### src/rtl/validador_frota.sv
// validador_frota: ship placement validator for N_JOG players.
// Builds the candidate occupancy mask, checks borders and fleet capacity,
// scans the player's stored masks in external RAM, and writes the mask on success.
// Optional macro FROTA_ADJACENCIA_EN: scan against a one-cell dilated mask so ships may not touch.
module validador_frota #(
  parameter int unsigned BOARD_W    = 8,
  parameter int unsigned BOARD_H    = 8,
  parameter int unsigned MAX_NAVIOS = 11,
  parameter int unsigned N_JOG      = 2,
  parameter int unsigned COORD_W    = 4,
  parameter int unsigned ADDR_W     = 4,
  parameter int unsigned JOG_W      = 1
) (
  input  logic                       clk,
  input  logic                       rst,
  input  logic                       enable,
  input  logic                       limpar,
  input  logic [JOG_W-1:0]           jogador,
  input  logic [2:0]                 tipo,
  input  logic                       direcao,
  input  logic [1:0]                 orientacao,
  input  logic [COORD_W-1:0]         x1,
  input  logic [COORD_W-1:0]         y1,
  output logic [JOG_W-1:0]           rd_jogador,
  output logic [ADDR_W-1:0]          rd_addr,
  input  logic [BOARD_W*BOARD_H-1:0] rd_data,
  output logic                       wr_en,
  output logic [JOG_W-1:0]           wr_jogador,
  output logic [ADDR_W-1:0]          wr_addr,
  output logic [BOARD_W*BOARD_H-1:0] wr_data,
  output logic                       ready,
  output logic                       conflito,
  output logic                       conflitoBorda_out,
  output logic                       conflitoMemoria_out,
  output logic                       conflitoCheio_out,
  output logic [ADDR_W:0]            qtd_navios
);

  localparam int unsigned CELLS = BOARD_W * BOARD_H;
  localparam int unsigned CNT_W = ADDR_W + 1;
  localparam int unsigned CW    = COORD_W + 3;
  localparam int unsigned IDX_W = (CELLS > 1) ? $clog2(CELLS) : 1;

  typedef enum logic [2:0] {IDLE, BUILD, SCAN, WRITE, DONE} state_t;

  state_t               state_q, state_d;
  logic                 enable_q;
  logic [2:0]           tipo_q, tipo_d;
  logic                 dir_q, dir_d;
  logic [1:0]           ori_q, ori_d;
  logic [COORD_W-1:0]   x_q, x_d, y_q, y_d;
  logic [JOG_W-1:0]     jog_q, jog_d;
  logic [CELLS-1:0]     mask_q, mask_d, mask_c, scan_mask;
  logic [CNT_W-1:0]     scan_k_q, scan_k_d;
  logic [CNT_W-1:0]     cnt_q [N_JOG];
  logic [CNT_W-1:0]     cnt_d [N_JOG];
  logic [CNT_W-1:0]     cur_cnt;
  logic                 borda_c;
  logic [JOG_W-1:0]     rd_jog_d, wr_jog_d;
  logic [ADDR_W-1:0]    rd_addr_d, wr_addr_d;
  logic [CELLS-1:0]     wr_data_d;
  logic                 wr_en_d, ready_d;
  logic                 confl_d, borda_d, mem_d, cheio_d;
  logic [CNT_W-1:0]     qtd_d;

  logic [CW-1:0]        cx [5];
  logic [CW-1:0]        cy [5];
  logic [4:0]           used;
  logic [2:0]           len;
  logic [CW-1:0]        xe, ye;

  // Candidate cell list and occupancy mask from the latched request
  always_comb begin
    mask_c  = '0;
    borda_c = 1'b0;
    used    = '0;
    len     = 3'd0;
    xe      = CW'(x_q);
    ye      = CW'(y_q);
    for (int i = 0; i < 5; i++) begin
      cx[i] = '0;
      cy[i] = '0;
    end
    case (tipo_q)
      3'd0, 3'd1, 3'd3, 3'd4: begin
        case (tipo_q)
          3'd0:    len = 3'd1;
          3'd1:    len = 3'd2;
          3'd3:    len = 3'd4;
          default: len = 3'd5;
        endcase
        for (int i = 0; i < 5; i++) begin
          if (3'(i) < len) begin
            used[i] = 1'b1;
            cx[i]   = dir_q ? xe : xe + CW'(i);
            cy[i]   = dir_q ? ye + CW'(i) : ye;
          end
        end
      end
      3'd2: begin
        used = 5'b00111;
        case (ori_q)
          2'd0: begin
            cx[0] = xe;          cy[0] = ye + CW'(1);
            cx[1] = xe + CW'(1); cy[1] = ye;
            cx[2] = xe + CW'(2); cy[2] = ye + CW'(1);
          end
          2'd1: begin
            cx[0] = xe;          cy[0] = ye;
            cx[1] = xe + CW'(1); cy[1] = ye + CW'(1);
            cx[2] = xe + CW'(2); cy[2] = ye;
          end
          2'd2: begin
            cx[0] = xe + CW'(1); cy[0] = ye;
            cx[1] = xe;          cy[1] = ye + CW'(1);
            cx[2] = xe + CW'(1); cy[2] = ye + CW'(2);
          end
          default: begin
            cx[0] = xe;          cy[0] = ye;
            cx[1] = xe + CW'(1); cy[1] = ye + CW'(1);
            cx[2] = xe;          cy[2] = ye + CW'(2);
          end
        endcase
      end
      default: borda_c = 1'b1;
    endcase
    for (int i = 0; i < 5; i++) begin
      if (used[i]) begin
        if (cx[i] >= CW'(BOARD_W) || cy[i] >= CW'(BOARD_H)) begin
          borda_c = 1'b1;
        end else begin
          mask_c[IDX_W'(int'(cy[i]) * int'(BOARD_W) + int'(cx[i]))] = 1'b1;
        end
      end
    end
  end

`ifdef FROTA_ADJACENCIA_EN
  // Dilate the stored candidate by one cell in all 8 directions, clipped at the edges
  always_comb begin
    scan_mask = '0;
    for (int y = 0; y < int'(BOARD_H); y++) begin
      for (int x = 0; x < int'(BOARD_W); x++) begin
        if (mask_q[IDX_W'(y * int'(BOARD_W) + x)]) begin
          for (int dy = -1; dy <= 1; dy++) begin
            for (int dx = -1; dx <= 1; dx++) begin
              if ((y + dy) >= 0 && (y + dy) < int'(BOARD_H) &&
                  (x + dx) >= 0 && (x + dx) < int'(BOARD_W)) begin
                scan_mask[IDX_W'((y + dy) * int'(BOARD_W) + (x + dx))] = 1'b1;
              end
            end
          end
        end
      end
    end
  end
`else
  assign scan_mask = mask_q;
`endif

  // Ship count of the player owning the current request
  always_comb begin
    cur_cnt = '0;
    for (int j = 0; j < int'(N_JOG); j++) begin
      if (JOG_W'(j) == jog_q) cur_cnt = cnt_q[j];
    end
  end

  // Next-state and registered-output logic
  always_comb begin
    state_d   = state_q;
    tipo_d    = tipo_q;
    dir_d     = dir_q;
    ori_d     = ori_q;
    x_d       = x_q;
    y_d       = y_q;
    jog_d     = jog_q;
    mask_d    = mask_q;
    scan_k_d  = scan_k_q;
    rd_jog_d  = rd_jogador;
    rd_addr_d = rd_addr;
    wr_jog_d  = wr_jogador;
    wr_addr_d = wr_addr;
    wr_data_d = wr_data;
    wr_en_d   = 1'b0;
    ready_d   = 1'b0;
    confl_d   = conflito;
    borda_d   = conflitoBorda_out;
    mem_d     = conflitoMemoria_out;
    cheio_d   = conflitoCheio_out;
    for (int j = 0; j < int'(N_JOG); j++) cnt_d[j] = cnt_q[j];

    case (state_q)
      IDLE: begin
        if (limpar) begin
          for (int j = 0; j < int'(N_JOG); j++) cnt_d[j] = '0;
        end else if (enable && !enable_q) begin
          tipo_d  = tipo;
          dir_d   = direcao;
          ori_d   = orientacao;
          x_d     = x1;
          y_d     = y1;
          jog_d   = jogador;
          confl_d = 1'b0;
          borda_d = 1'b0;
          mem_d   = 1'b0;
          cheio_d = 1'b0;
          state_d = BUILD;
        end
      end
      BUILD: begin
        mask_d = mask_c;
        if (borda_c) begin
          borda_d = 1'b1;
          confl_d = 1'b1;
          state_d = DONE;
        end else if (cur_cnt >= CNT_W'(MAX_NAVIOS)) begin
          cheio_d = 1'b1;
          confl_d = 1'b1;
          state_d = DONE;
        end else if (cur_cnt == '0) begin
          wr_en_d   = 1'b1;
          wr_jog_d  = jog_q;
          wr_addr_d = ADDR_W'(cur_cnt);
          wr_data_d = mask_c;
          state_d   = WRITE;
        end else begin
          rd_jog_d  = jog_q;
          rd_addr_d = '0;
          scan_k_d  = '0;
          state_d   = SCAN;
        end
      end
      SCAN: begin
        // rd_data in cycle k belongs to address k-1
        scan_k_d = scan_k_q + CNT_W'(1);
        if (scan_k_q != '0 && |(rd_data & scan_mask)) begin
          mem_d   = 1'b1;
          confl_d = 1'b1;
          state_d = DONE;
        end else if (scan_k_q == cur_cnt) begin
          wr_en_d   = 1'b1;
          wr_jog_d  = jog_q;
          wr_addr_d = ADDR_W'(cur_cnt);
          wr_data_d = mask_q;
          state_d   = WRITE;
        end else if ((scan_k_q + CNT_W'(1)) < cur_cnt) begin
          rd_addr_d = ADDR_W'(scan_k_q + CNT_W'(1));
        end
      end
      WRITE: begin
        for (int j = 0; j < int'(N_JOG); j++) begin
          if (JOG_W'(j) == jog_q && cnt_q[j] < CNT_W'(MAX_NAVIOS)) begin
            cnt_d[j] = cnt_q[j] + CNT_W'(1);
          end
        end
        state_d = DONE;
      end
      DONE: begin
        ready_d = 1'b1;
        state_d = IDLE;
      end
      default: state_d = IDLE;
    endcase

    qtd_d = '0;
    for (int j = 0; j < int'(N_JOG); j++) begin
      if (JOG_W'(j) == jogador) qtd_d = cnt_d[j];
    end
  end

  // State, request latches, counters and outputs
  always_ff @(posedge clk or posedge rst) begin
    if (rst) begin
      state_q             <= IDLE;
      enable_q            <= 1'b0;
      tipo_q              <= '0;
      dir_q               <= 1'b0;
      ori_q               <= '0;
      x_q                 <= '0;
      y_q                 <= '0;
      jog_q               <= '0;
      mask_q              <= '0;
      scan_k_q            <= '0;
      for (int j = 0; j < int'(N_JOG); j++) cnt_q[j] <= '0;
      rd_jogador          <= '0;
      rd_addr             <= '0;
      wr_jogador          <= '0;
      wr_addr             <= '0;
      wr_data             <= '0;
      wr_en               <= 1'b0;
      ready               <= 1'b0;
      conflito            <= 1'b0;
      conflitoBorda_out   <= 1'b0;
      conflitoMemoria_out <= 1'b0;
      conflitoCheio_out   <= 1'b0;
      qtd_navios          <= '0;
    end else begin
      state_q             <= state_d;
      enable_q            <= enable;
      tipo_q              <= tipo_d;
      dir_q               <= dir_d;
      ori_q               <= ori_d;
      x_q                 <= x_d;
      y_q                 <= y_d;
      jog_q               <= jog_d;
      mask_q              <= mask_d;
      scan_k_q            <= scan_k_d;
      for (int j = 0; j < int'(N_JOG); j++) cnt_q[j] <= cnt_d[j];
      rd_jogador          <= rd_jog_d;
      rd_addr             <= rd_addr_d;
      wr_jogador          <= wr_jog_d;
      wr_addr             <= wr_addr_d;
      wr_data             <= wr_data_d;
      wr_en               <= wr_en_d;
      ready               <= ready_d;
      conflito            <= confl_d;
      conflitoBorda_out   <= borda_d;
      conflitoMemoria_out <= mem_d;
      conflitoCheio_out   <= cheio_d;
      qtd_navios          <= qtd_d;
    end
  end

endmodule

### config.mk
export PLATFORM = ihp-sg13g2
export DESIGN_NAME = validador_frota
export DESIGN_NICKNAME = d
export VERILOG_FILES = /design/src/rtl/validador_frota.sv
export SDC_FILE = /design/constraint.sdc
export NUM_CORES = 1
export LEC_CHECK = 0
export BUFFER_PORTS_ARGS = -buffer_cell sg13g2_buf_2
export CAP_MARGIN = 20
export CORE_UTILIZATION = 53
export DETAILED_ROUTE_END_ITERATION = 6
export PLACE_DENSITY = 0.83
export SLEW_MARGIN = 10
export SYNTH_ARGS = -nofsm -noshare
export SYNTH_HDL_FRONTEND = slang
export SYNTH_SLANG_ARGS = --single-unit
### constraint.sdc
create_clock -name clk -period 4 [get_ports clk]
set_input_delay 0.8 -clock clk [delete_from_list [all_inputs] [get_ports clk]]
set_output_delay 0.8 -clock clk [all_outputs]
set_load 0.01 [all_outputs]
* Word level (Yosys, flattened, before mapping)
Index checks and enable logic that the tools add are counted.
** Operators by class
- Add/subtract/negate cells :: 16
- Order comparisons :: 29
- Equal/unequal tests :: 26
- Multiplexer cells :: 124
- Bitwise logic cells :: 10
- Reductions and logical operators :: 38
** Operators with widths (number)
- $mux 64 :: 15
- $or 64x64->64 :: 4
- $pmux 19 s2 :: 4
- $pmux 64 s2 :: 1
- $mux 5 :: 15
- $ge 7x4->1 const B :: 10
- $and 64x64->64 :: 1
- $reduce_or 64->1 :: 1
- $mux 7 :: 8
- $mux 4 :: 13
- $lt 6x8->1 const B :: 5
- $mux 1 :: 40
- $add 6x6->6 :: 5
- $demux 1 s6 :: 5
- $ge 6x1->1 const B :: 5
- $ne 2x2->1 const B :: 13
- $mux 12 :: 2
- $mux 3 :: 7
- $add 4x2->5 const B :: 4
- $pmux 10 s2 :: 1
- $pmux 5 s2 :: 2
- $pmux 4 s2 :: 2
- $reduce_and 4->1 :: 4
- $add 5x1->5 const B :: 3
- 37 further kinds :: 73
** Word-level totals
- Register bits after elaboration :: 183
- Input port bits :: 83
- Output and inout bits :: 85
- Word-level logic and storage cells :: 267

* Logic depth before layout (Yosys ltp)
Gate-level depths: netlist of the first run.
- Depth after elaboration :: 29
- Mapped depth :: 17
- Gate-level depth less buffers :: 10

* Least setup slack after synthesis of the first run
No wires, ideal clock.
- Kind :: input -> register
- Start point :: input rd_data[31]
- End point :: register wr_data[7]
- Library setup time :: 0.119 ns
- Data arrival time :: 1.983 ns
- Required time :: 3.881 ns
- Setup slack :: 1.898 ns
- Stages on the path :: 11
- Path buffers :: 2
- Cell sequence :: a22oi_1 -> nand4_1 -> nor4_1 -> a21oi_1 -> nor2_1 -> a22oi_1 -> a21oi_1 -> buf_4 -> buf_8 -> mux2_1 -> a21o_1
** On the way
- Cells in the longest elaborated chain, start to end :: 5
** RTL lines
- from (decl) :: line 26 : input logic [BOARD_W*BOARD_H-1:0] rd_data,
- $and 64x64->64 :: line 237 : if (scan_k_q != '0 && |(rd_data & scan_mask)) begin
- $reduce_or 64->1 :: line 237
- $logic_and 1x1->1 :: line 237
- $ne 2x2->1 (no line)
- $reduce_and 6->1 (no line)
- to (signal assigned) :: line 314 : wr_data <= wr_data_d;
- to (decl) :: line 30 : output logic [BOARD_W*BOARD_H-1:0] wr_data,
No other way between the ends.
A chain may end at the register's enable or synchronous reset.

* Final worst setup path of the first run
- Start point :: register tipo_q[0]
- End point :: register wr_data[16]
** On the way
- Cells in the longest elaborated chain, start to end :: 29
- Elaborated cells between the ends (all ways) :: 110
- Those cells by class :: add/sub (5); order compare (25); eq/ne (5); mux (57); bitwise (4); reduce/logical (14)
** RTL lines
- from (decl) :: line 48 : logic [2:0] tipo_q, tipo_d;
- from (signal assigned) :: line 301 : tipo_q <= tipo_d;
- $eq 3x2->1 (tied with other cells) :: line 84, 86
- $pmux 3 s3 :: line 86 : case (tipo_q)
- $mux 3 :: line 84 : case (tipo_q)
- $lt 1x3->1 :: line 93 : if (3'(i) < len) begin
- $mux 4 :: line 93
- $pmux 19 s2 :: line 84
- $add 6x6->6 :: line 132 : mask_c[IDX_W'(int'(cy[i]) * int'(BOARD_W) + int'(cx[i]))] = 1'b1;
- $lt 6x8->1 (implied by the code) or $ge 6x1->1 (tied branches) :: line 132
- (+13 left out)
- $mux 64 :: line 128 : if (used[i]) begin
- $or 64x64->64 (no line)
- $mux 64 :: line 129 : if (cx[i] >= CW'(BOARD_W) || cy[i] >= CW'(BOARD_H)) begin
- $mux 64 :: line 128
- $mux 64 :: line 221 : end else if (cur_cnt == '0) begin
- $mux 64 :: line 217 : end else if (cur_cnt >= CNT_W'(MAX_NAVIOS)) begin
- $mux 64 :: line 213 : if (borda_c) begin
- $pmux 64 s2 :: line 193 : case (state_q)
Several ways; a longest one is shown, not always the timed one. The select of a mux whose other input is x is not followed.

==> flow_summary.json, run 1 <==
{
  "grt_max_degree": 17,
  "yosysWarnings": 1,
  "grtUsagemetal4_pct": 0.7791,
  "grt_usage_pct": 12.26,
  "layout-drive-gt1-share_pct": 12.65,
  "cts_hold_buf": 0,
  "min-delay-start": "wr_data[31]$_DFFE_PP0P_",
  "clk_pin_slew_worst_paths_ns": 0.02,
  "cts_sinks": 119,
  "dpl_worst_slack_ns": 0.9273,
  "vias_per_cell": 7.342,
  "num_vias": 9692,
  "portBuffers": 103,
  "dpl.hpwl_um": 33200,
  "antenna_cells": 0,
  "yosys.area_share.simple_pct": 27.99,
  "finalSetupTns_ns": 0,
  "finalMaxSlewViolations": 0,
  "crit_path_max_fanout": 8,
  "rsz0062_at_grt": "false",
  "final_cell_mix": "dfrbpq_1 (119), buf_2 (104), nand2_1 (101)",
  "timing.final.ws_setup_ns": 0.9226,
  "synth_cell_types": 38,
  "mostFrequentLayoutCell": "dfrbpq_1",
  "violations": "fanout limit",
  "cts_buffer_depth": 3,
  "worst_slew_pin_slew_ns": 0.5622,
  "grt-ovfl-total": 0,
  "crit_start": "tipo_q[0]$_DFFE_PP0P_",
  "cts_tree": "built",
  "grt_pass1_wl_um": 64660,
  "worst-endpoint-required_ns": 4.26,
  "fanout_violations": 1,
  "fin_nets": 1396,
  "cts_root_buf": "buf_8",
  "worstSetupPathType": "reg -> reg",
  "synth_top_flop_cell": "dfrbpq_1",
  "finalHoldViolations": 0,
  "rows": 46,
  "netlist_area_um2": 16770,
  "crit_arrival_ns": 3.33,
  "synth-compound-area-share_pct": 17.62,
  "avgSynthCellArea_um2": 14.08,
  "setup_viol": 0,
  "cts_resized": 0,
  "final_antenna_net_count": 0,
  "critPathLaunchType": "flop",
  "coreArea_um2": 30880,
  "clk_latency_ns": 0.38,
  "taps": 0,
  "rr_startpoint": "tipo_q[0]$_DFFE_PP0P_",
  "cts-buffers-inserted": 49,
  "place_congestion": 0.5562,
  "synth_mux_area_share_pct": 7.792,
  "drt_iter0_drc": 852,
  "fmaxAchievable_mhz": 324.9,
  "h-tree-depth": 5,
  "slew_headroom_pct": 77.58,
  "wire_per_inst_um": 31.97,
  "cts_setup_buffers": 0,
  "metal3_usage_pct": 20.55,
  "clock-skew-final_ns": 0.01342,
  "yosysSeqAreaShare_pct": 34.77,
  "grt.metal2_usage_pct": 28.43,
  "cp-end-kind": "flop",
  "synth_comb_area_leader": "simple AND/OR/NAND/NOR gates",
  "power_density_nw_per_um2": 398.1,
  "antenna_found_initial": 0,
  "synthesis.instances": 1191,
  "vdd_drop_max_mv": 8.314,
  "grt_pass1_vias": 9538,
  "area_growth_pct": 11.31,
  "initial_core_util_pct": 54.30,
  "routed_wirelength_um": 42200,
  "post_synth_xor_area_fraction_pct": 1.558,
  "outcome": "finished, violations left",
  "yosys_register_bits": 119,
  "drc": 0,
  "hold_path_class": "reg -> reg",
  "p_leak_uw": 0.8833,
  "maxCapViolCount": 0,
  "firstDrtPassIters": 4,
  "dieArea_um2": 45320,
  "dieHeight_um": 212.9,
  "whs_ns": 0.2865,
  "die_w_um": 212.9,
  "busiest_layer": "Metal2",
  "ios": 168,
  "final.period_utilization_pct": 76.94,
  "finish.utilization_pct": 60.44,
  "period_minus_slack_ns": 3.077
}
[Yosys cell counts, drive strengths merged (24+ instances only)]
master | instances | share of area (%)
nor2 | 68 | 3.0
nand4 | 35 | 2.3
nor3 | 41 | 2.3
o21ai | 91 | 4.9
nand3 | 67 | 3.6
buf | 154 | 8.8
a21oi | 54 | 3.0
a22oi | 67 | 4.3
and2 | 57 | 3.1
inv | 41 | 1.4
a221oi | 28 | 2.4
mux2 | 72 | 7.8
nand2 | 104 | 4.6
nand2b | 24 | 1.3
a21o | 39 | 3.0
nor2b | 25 | 1.4
dfrbpq | 119 | 35
[critical path, stage by stage, from the launching register on]
cell,delay (ns)
dfrbpq_1,0.19
buf_1,0.16
buf_1,0.18
inv_1,0.15
buf_1,0.17
nand4_1,0.12
nand3_1,0.15
nand3b_1,0.31
a21oi_1,0.34
nand3_1,0.17
a21oi_1,0.21
buf_2,0.21
buf_1,0.27
mux2_1,0.23
a21o_1,0.11
[area by class of cell]
| cell class | instances | area [um2] |
|---|---|---|
| tie cells | 32 | 232.2 |
| clock buffers | 49 | 1504 |
| multi-input cells | 876 | 9217 |
| fillers | 1622 | 12220 |
| clock inverters | 9 | 48.99 |
| repair buffers | 194 | 1597 |
| inverters | 41 | 235.9 |
| flip-flops and latches | 119 | 5830 |
[sequential cells by signal, summed over array words and instances, names as in the netlist]
register             flops
cnt_q                   10
rd_addr                  4
qtd_navios               5
wr_data                 32
wr_jogador               1
conflitoBorda_out        1
y_q                      4
jog_q                    1
conflitoMemoria_out      1
x_q                      4
wr_en                    1
state_q                  3
tipo_q                   3
conflito                 1
ready                    1
scan_k_q                 5
rd_jogador               1
conflitoCheio_out        1
enable_q                 1
ori_q                    2
wr_addr                  4
mask_q                  32
dir_q                    1
[metal layers]
metal | vias up | wire length, um | share of wire [%]
Metal1 | 4530 | - | -
Metal2 | 4546 | 18300 | 43
Metal3 | 579 | 19800 | 47
Metal4 | 37 | 3814 | 9.0
Metal5 | - | 280 | 0.66
[final timing paths]
kind                                                 to  depth (start not counted)  slack (ns)
worst min register to register  wr_data[31]$_DFFE_PP0P_                          2        0.29
min in group asynchronous          conflito$_DFFE_PP0P_                          2        0.68
worst min-delay path            wr_data[31]$_DFFE_PP0P_                          2        0.29
worst max register to register  wr_data[16]$_DFFE_PP0P_                         14        0.92
worst max-delay path            wr_data[16]$_DFFE_PP0P_                         14        0.92
max in group asynchronous        mask_q[16]$_DFFE_PP0P_                          6        2.31
[per-stage QoR]
stage / cell area, um2 / std cells / power (uW)
finish: 18660 / 1320 / 7431
floorplan: 16990 / 1222 / 4969
global placement: 17110 / 1262 / 5532
CTS: 18660 / 1320 / 7311
global route: 18660 / 1320 / 7793
detailed placement: 17110 / 1262 / 5610
[where the power goes]
part / internal [uW] / switching (uW)
logic: 1180 / 2250
registers: 2120 / 204
clock network: 1190 / 484
total: 4490 / 2940
[logic make-up (layout without fill, tap and decap cells)]
kind of cell / count (synthesis) / count (layout)
simple gates: 507 / 507
compound gates: 279 / 279
flops: 119 / 119
buf+inv: 195 / 293
xor+xnor: 18 / 18
mux: 72 / 72
other cells: 1 / 32
(Power assumes the default switching activity.)
==> run 2, diff against run 1 <==
CORE_UTILIZATION = 51   (was 53)
PLACE_DENSITY = 0.84   (was 0.83)
clock period = 2.8 ns   (was 4 ns; I/O delays follow)
==> run 2 against run 1 <==
  * The flow still finishes with violations (fanout limit)
  * Highest routed layer unchanged
  * Non-clock buffer count is 13 higher
  * Sequential power is 43% higher
  * Setup slack worse by 0.72 ns
  * Hold slack worse by 0.0044 ns
  * Fmax is 18% higher
  * Largest cell class unchanged
  * Clock skew is 0.0046 ns higher
  * Critical path type unchanged
==> flow_summary.json, run 2 (same netlist as run 1, synthesis figures left out) <==
{
  "outcome": "finished, violations left",
  "violations": "fanout limit",
  "mostFrequentLayoutCell": "dfrbpq_1",
  "hold_path_class": "reg -> reg",
  "worstSetupEndpoint": "wr_data[27]$_DFFE_PP0P_",
  "drc": 0,
  "r2r_cells": 13,
  "portBuffers": 103,
  "crit_path_max_fanout": 8,
  "die_w_um": 216.3,
  "cts_root_buf": "buf_8",
  "finalHoldViolations": 0,
  "fillers": 1700,
  "clk_pin_slew_worst_paths_ns": 0.02,
  "drt-metal2-wl_um": 18500,
  "maxCapViolCount": 0,
  "vias_per_cell": 7.223,
  "p_leak_uw": 0.9599,
  "final_antenna_net_count": 0,
  "slew_headroom_pct": 80.65,
  "grt_pass1_wl_um": 64740,
  "metal3_usage_pct": 19.45,
  "power_density_nw_per_um2": 567.6,
  "period_minus_slack_ns": 2.598,
  "grtUsagemetal4_pct": 0.9518,
  "h-tree-depth": 5,
  "path_buf_inv": 4,
  "dpl.hpwl_um": 33150,
  "crit_start": "tipo_q[1]$_DFFE_PP0P_",
  "worstReg2RegEnd": "wr_data[27]$_DFFE_PP0P_",
  "final_cell_mix": "dfrbpq_1 (119), buf_2 (108), nand2_1 (101)",
  "cts_hold_buf": 0,
  "clk_latency_ns": 0.38,
  "top_regs": "mask_q x32, wr_data x32, cnt_q x10",
  "wire_per_inst_um": 31.67,
  "slowest_stage": "a22oi_1",
  "rows": 47,
  "route.metal3.wl_um": 19760,
  "layout-drive-gt1-share_pct": 13.05,
  "ios": 168,
  "fmaxAchievable_mhz": 384.9,
  "drt_iter0_drc": 938,
  "cts_sinks": 119,
  "cts_tree": "built",
  "grt-ovfl-total": 0,
  "route.metal4.wl_um": 3772,
  "cp-end-kind": "flop",
  "worstSetupPathType": "reg -> reg",
  "whs_ns": 0.2822,
  "coreArea_um2": 32150,
  "multiInputGateArea_um2": 9217,
  "place_congestion": 0.5584,
  "finish.utilization_pct": 58.45,
  "worst_slew_pin_slew_ns": 0.4851,
  "crit_arrival_ns": 2.84,
  "cts-buffers-inserted": 49,
  "dieArea_um2": 46800,
  "initial_core_util_pct": 52.16,
  "grt_pass1_vias": 9487,
  "cts_resized": 0,
  "dieHeight_um": 216.3,
  "grt_max_degree": 17,
  "busiest_layer": "Metal2",
  "area_growth_pct": 12.06,
  "grt.metal2_usage_pct": 27.19,
  "rsz0062_at_grt": "false",
  "seq_area_um2": 5830,
  "path_cells": "buf_1, nor2_2, buf_1, a22oi_1, nand2_2, a221oi_1, and2_1, nand4_1, a21o_1, inv_8, buf_1, o21ai_1, o21ai_1",
  "path_depth": 13,
  "antenna_found_initial": 0,
  "fanout_violations": 1,
  "num_vias": 9628,
  "finalSetupTns_ns": 0,
  "cts_buffer_depth": 3,
  "taps": 0,
  "crit_family": "compound AO/OA/AOI/OAI gates",
  "cts_setup_buffers": 0,
  "vdd_drop_max_mv": 11.20,
  "critPathLaunchType": "flop",
  "grt_usage_pct": 11.70,
  "firstDrtPassIters": 5,
  "rr_startpoint": "tipo_q[1]$_DFFE_PP0P_",
  "setup_viol": 0,
  "max_stage_delay_ns": 0.29,
  "finalMaxSlewViolations": 0,
  "fin_nets": 1409,
  "clock-skew-final_ns": 0.01804,
  "final.period_utilization_pct": 92.78,
  "antenna_cells": 0,
  "r2r_slack_ns": 0.20,
  "worst-endpoint-required_ns": 3.04,
  "routed_wirelength_um": 42220,
  "timing.critical_path.mode_cell": "buf_1"
}
## run 2: changes by cell type in the layout (fill, tap and decap cells not counted)
cell and change:
buf_1 +7, buf_2 +4, buf_4 +1, buf_8 +1, inv_1 -1, inv_2 +1
## run 2: per-stage QoR
stage          setup slack, ns  cells  instance area [um2]  total power, uW
5_1_grt                 0.1197   1333                18790            11200
3_3_place_gp            0.2602   1275                17240             7957
3_5_place_dp            0.1899   1275                17240             8072
6_report                0.2022   1333                18790            10670
2_1_floorplan           0.9376   1222                17000             7089
4_1_cts                 0.2907   1333                18790            10520
## run 2: how the worst min path moves through the flow
stage,start,end,depth (start not counted)
CTS,enable,enable_q$_DFF_PP0_,1
finish,wr_data[10]$_DFFE_PP0P_,wr_data[10]$_DFFE_PP0P_,2
global placement,rd_jogador$_DFFE_PP0P_,rd_jogador$_DFFE_PP0P_,2
floorplan,mask_q[0]$_DFFE_PP0P_,mask_q[0]$_DFFE_PP0P_,2
global route,enable,enable_q$_DFF_PP0_,1
detailed placement,wr_data[10]$_DFFE_PP0P_,wr_data[10]$_DFFE_PP0P_,2
## run 2: report_power, final
| group | switching, uW | internal, uW |
|---|---|---|
| clock network | 682 | 1700 |
| registers | 296 | 3020 |
| logic | 3210 | 1750 |
## run 2: tightest hold or removal path, cell delays in order (launching register included)
cell	delay [ns]
dfrbpq_1	0.17
nand2_1	0.04
o21ai_1	0.04
## run 2: metal layers
metal   vias to the layer above  share of wire [%]
Metal5                        -               0.45
Metal4                       12                8.9
Metal3                      576                 47
Metal2                     4480                 44
Metal1                     4560                  -
## run 2: cell type report
cell class,instances,share of cell area [%]
Clock inverter,9,0.2607
Tie cell,32,1.236
Timing Repair Buffer,207,9.163
Multi-Input combinational cell,876,49.05
Inverter,41,1.265
Clock buffer,49,8.004
Sequential cell,119,31.02
==> run 3, diff against run 2 <==
CORE_UTILIZATION = 53   (was 51)
PLACE_DENSITY = 0.83   (was 0.84)
clock period = 2.6 ns   (was 2.8 ns; I/O delays follow)
==> run 3 against run 2 <==
  * The flow still finishes with violations (fanout limit)
  * Flip-flop and latch count did not move
  * Sequential share of layout area fell by 0.15 points
  * Setup slack got worse by 0.029 ns
  * Largest cell class unchanged
  * Clock power rose by 8%
  * Non-clock buffer count rose by 8
==> flow_summary.json, run 3 (same netlist as run 1, synthesis figures left out) <==
{
  "area_growth_pct": 12.59,
  "critPathLaunchType": "flop",
  "whs_ns": 0.2679,
  "grt_usage_pct": 12.42,
  "routed_wirelength_um": 43060,
  "finalHoldViolations": 0,
  "crit_arrival_ns": 2.65,
  "final.period_utilization_pct": 93.33,
  "grt_pass1_wl_um": 65010,
  "worst_slew_pin_slew_ns": 0.5672,
  "rows": 46,
  "rsz0062_at_grt": "false",
  "num_vias": 9652,
  "drt_iter0_drc": 813,
  "hold_path_class": "in -> reg",
  "mostFrequentLayoutCell": "dfrbpq_1",
  "path_buf_inv": 3,
  "cp-end-kind": "flop",
  "antenna_cells": 0,
  "clk_latency_ns": 0.37,
  "timing.final.ws_setup_ns": 0.1733,
  "setup_viol": 0,
  "finalSetupTns_ns": 0,
  "dieHeight_um": 212.9,
  "drc": 0,
  "multiInputGateArea_um2": 9230,
  "worstSetupPathType": "reg -> reg",
  "period_minus_slack_ns": 2.427,
  "fillers": 1587,
  "vdd_drop_max_mv": 15.83,
  "portBuffers": 103,
  "initial_core_util_pct": 54.30,
  "grt_max_degree": 17,
  "final_antenna_net_count": 0,
  "route.metal3.wl_um": 19760,
  "cts_root_buf": "buf_8",
  "violations": "fanout limit",
  "grt-ovfl-total": 0,
  "placed_cells": 1281,
  "final_cell_mix": "dfrbpq_1 (119), buf_2 (109), buf_1 (103)",
  "taps": 0,
  "firstDrtPassIters": 5,
  "fmaxAchievable_mhz": 412.1,
  "ios": 168,
  "cts_tree": "built",
  "path_cells": "buf_1, nor2b_1, a22oi_1, nand2_1, nand3_1, and2_1, nand4_1, a21o_2, inv_8, buf_2, o21ai_1, o21ai_1",
  "crit_path_max_fanout": 8,
  "coreArea_um2": 30880,
  "vias_per_cell": 7.198,
  "h-tree-depth": 5,
  "crit_family": "simple AND/OR/NAND/NOR gates",
  "max_stage_delay_ns": 0.27,
  "slew_headroom_pct": 77.38,
  "wire_per_inst_um": 32.11,
  "clk_pin_slew_worst_paths_ns": 0.02,
  "layout-drive-gt1-share_pct": 13.42,
  "top_regs": "mask_q x32, wr_data x32, cnt_q x10",
  "die_w_um": 212.9,
  "dpl_worst_slack_ns": 0.1573,
  "cts_hold_buf": 0,
  "power_density_nw_per_um2": 614.6,
  "place_congestion": 0.5980,
  "fanout_violations": 1,
  "cts_sinks": 119,
  "outcome": "finished, violations left",
  "clock-skew-final_ns": 0.02299,
  "route.metal4.wl_um": 3681,
  "drt-metal2-wl_um": 19380,
  "dieArea_um2": 45320,
  "dpl.hpwl_um": 33790,
  "fin_cells": 1341,
  "cts_buffer_depth": 3,
  "p_leak_uw": 0.8768,
  "antenna_found_initial": 0,
  "worst-endpoint-required_ns": 2.83,
  "cts-buffers-inserted": 49,
  "fin_nets": 1417,
  "grt_pass1_vias": 9406,
  "finalMaxSlewViolations": 0,
  "seq_area_um2": 5830,
  "maxCapViolCount": 0,
  "slowest_stage": "a21o_2",
  "timing.critical_path.mode_cell": "o21ai_1"
}
==> run 3: changes by cell type in the layout (fill, tap and decap cells not counted), sizes merged <==
cell  previous run  this run
buf            256       264
==> run 3: per-stage QoR <==
stage          cell area, um2  power, uW  util, %
2_1_floorplan           17000       7635        -
3_3_place_gp            17300       8656    56.02
3_5_place_dp            17300       8787    56.02
4_1_cts                 18850      11410    61.05
5_1_grt                 18880      12190    61.14
6_report                18880      11600    61.14
==> run 3: final cells by class <==
type / instances / share of cell area, %
clock buffers: 49 / 7.967
clock inverters: 9 / 0.2595
inverters: 41 / 1.259
multi-input cells: 876 / 48.89
flip-flops and latches: 119 / 30.88
tie cells: 32 / 1.230
repair buffers: 215 / 9.523
==> run 3: what timing repair did <==
item / in CTS / in global routing
endpoints found under the setup margin: 0 / 11
resized for setup: 0 / 4
setup buffers: 0 / 2
==> run 3: worst register-to-register path: stages, from the launching register on <==
cell and delay (ns):
dfrbpq_1 0.25, buf_1 0.19, nor2b_1 0.14, a22oi_1 0.25
nand2_1 0.19, nand3_1 0.17, and2_1 0.22, nand4_1 0.23
a21o_2 0.27, inv_8 0.04, buf_2 0.12, o21ai_1 0.10
o21ai_1 0.13
==> run 3: worst paths after layout <==
path / startpoint / to / slack, ns / cells after the start
hold / removal: enable / enable_q$_DFF_PP0_ / 0.27 / 1
setup reg to reg: tipo_q[2]$_DFFE_PP0P_ / wr_data[14]$_DFFE_PP0P_ / 0.17 / 12
max in group asynchronous: rst / mask_q[22]$_DFFE_PP0P_ / 1.48 / 5
hold reg to reg: rd_jogador$_DFFE_PP0P_ / rd_jogador$_DFFE_PP0P_ / 0.28 / 2
setup / recovery: tipo_q[2]$_DFFE_PP0P_ / wr_data[14]$_DFFE_PP0P_ / 0.17 / 12
min in group asynchronous: rst / cnt_q[4]$_DFF_PP0_ / 0.43 / 2
==> run 3: layer usage <==
layer   vias to the layer above  part of all wire (%)  track usage [%]
Metal5                        -                  0.55                0
Metal4                       35                   8.5           0.8376
Metal1                     4567                     -                -
Metal2                     4455                    45            29.37
Metal3                      595                    46            20.40
==> run 3: report_power, final <==
part	switching (uW)	total, uW	internal (uW)
clock	727	2560	1830
sequential	326	3580	3260
combinational	3520	5460	1940
total	4570	11600	7030
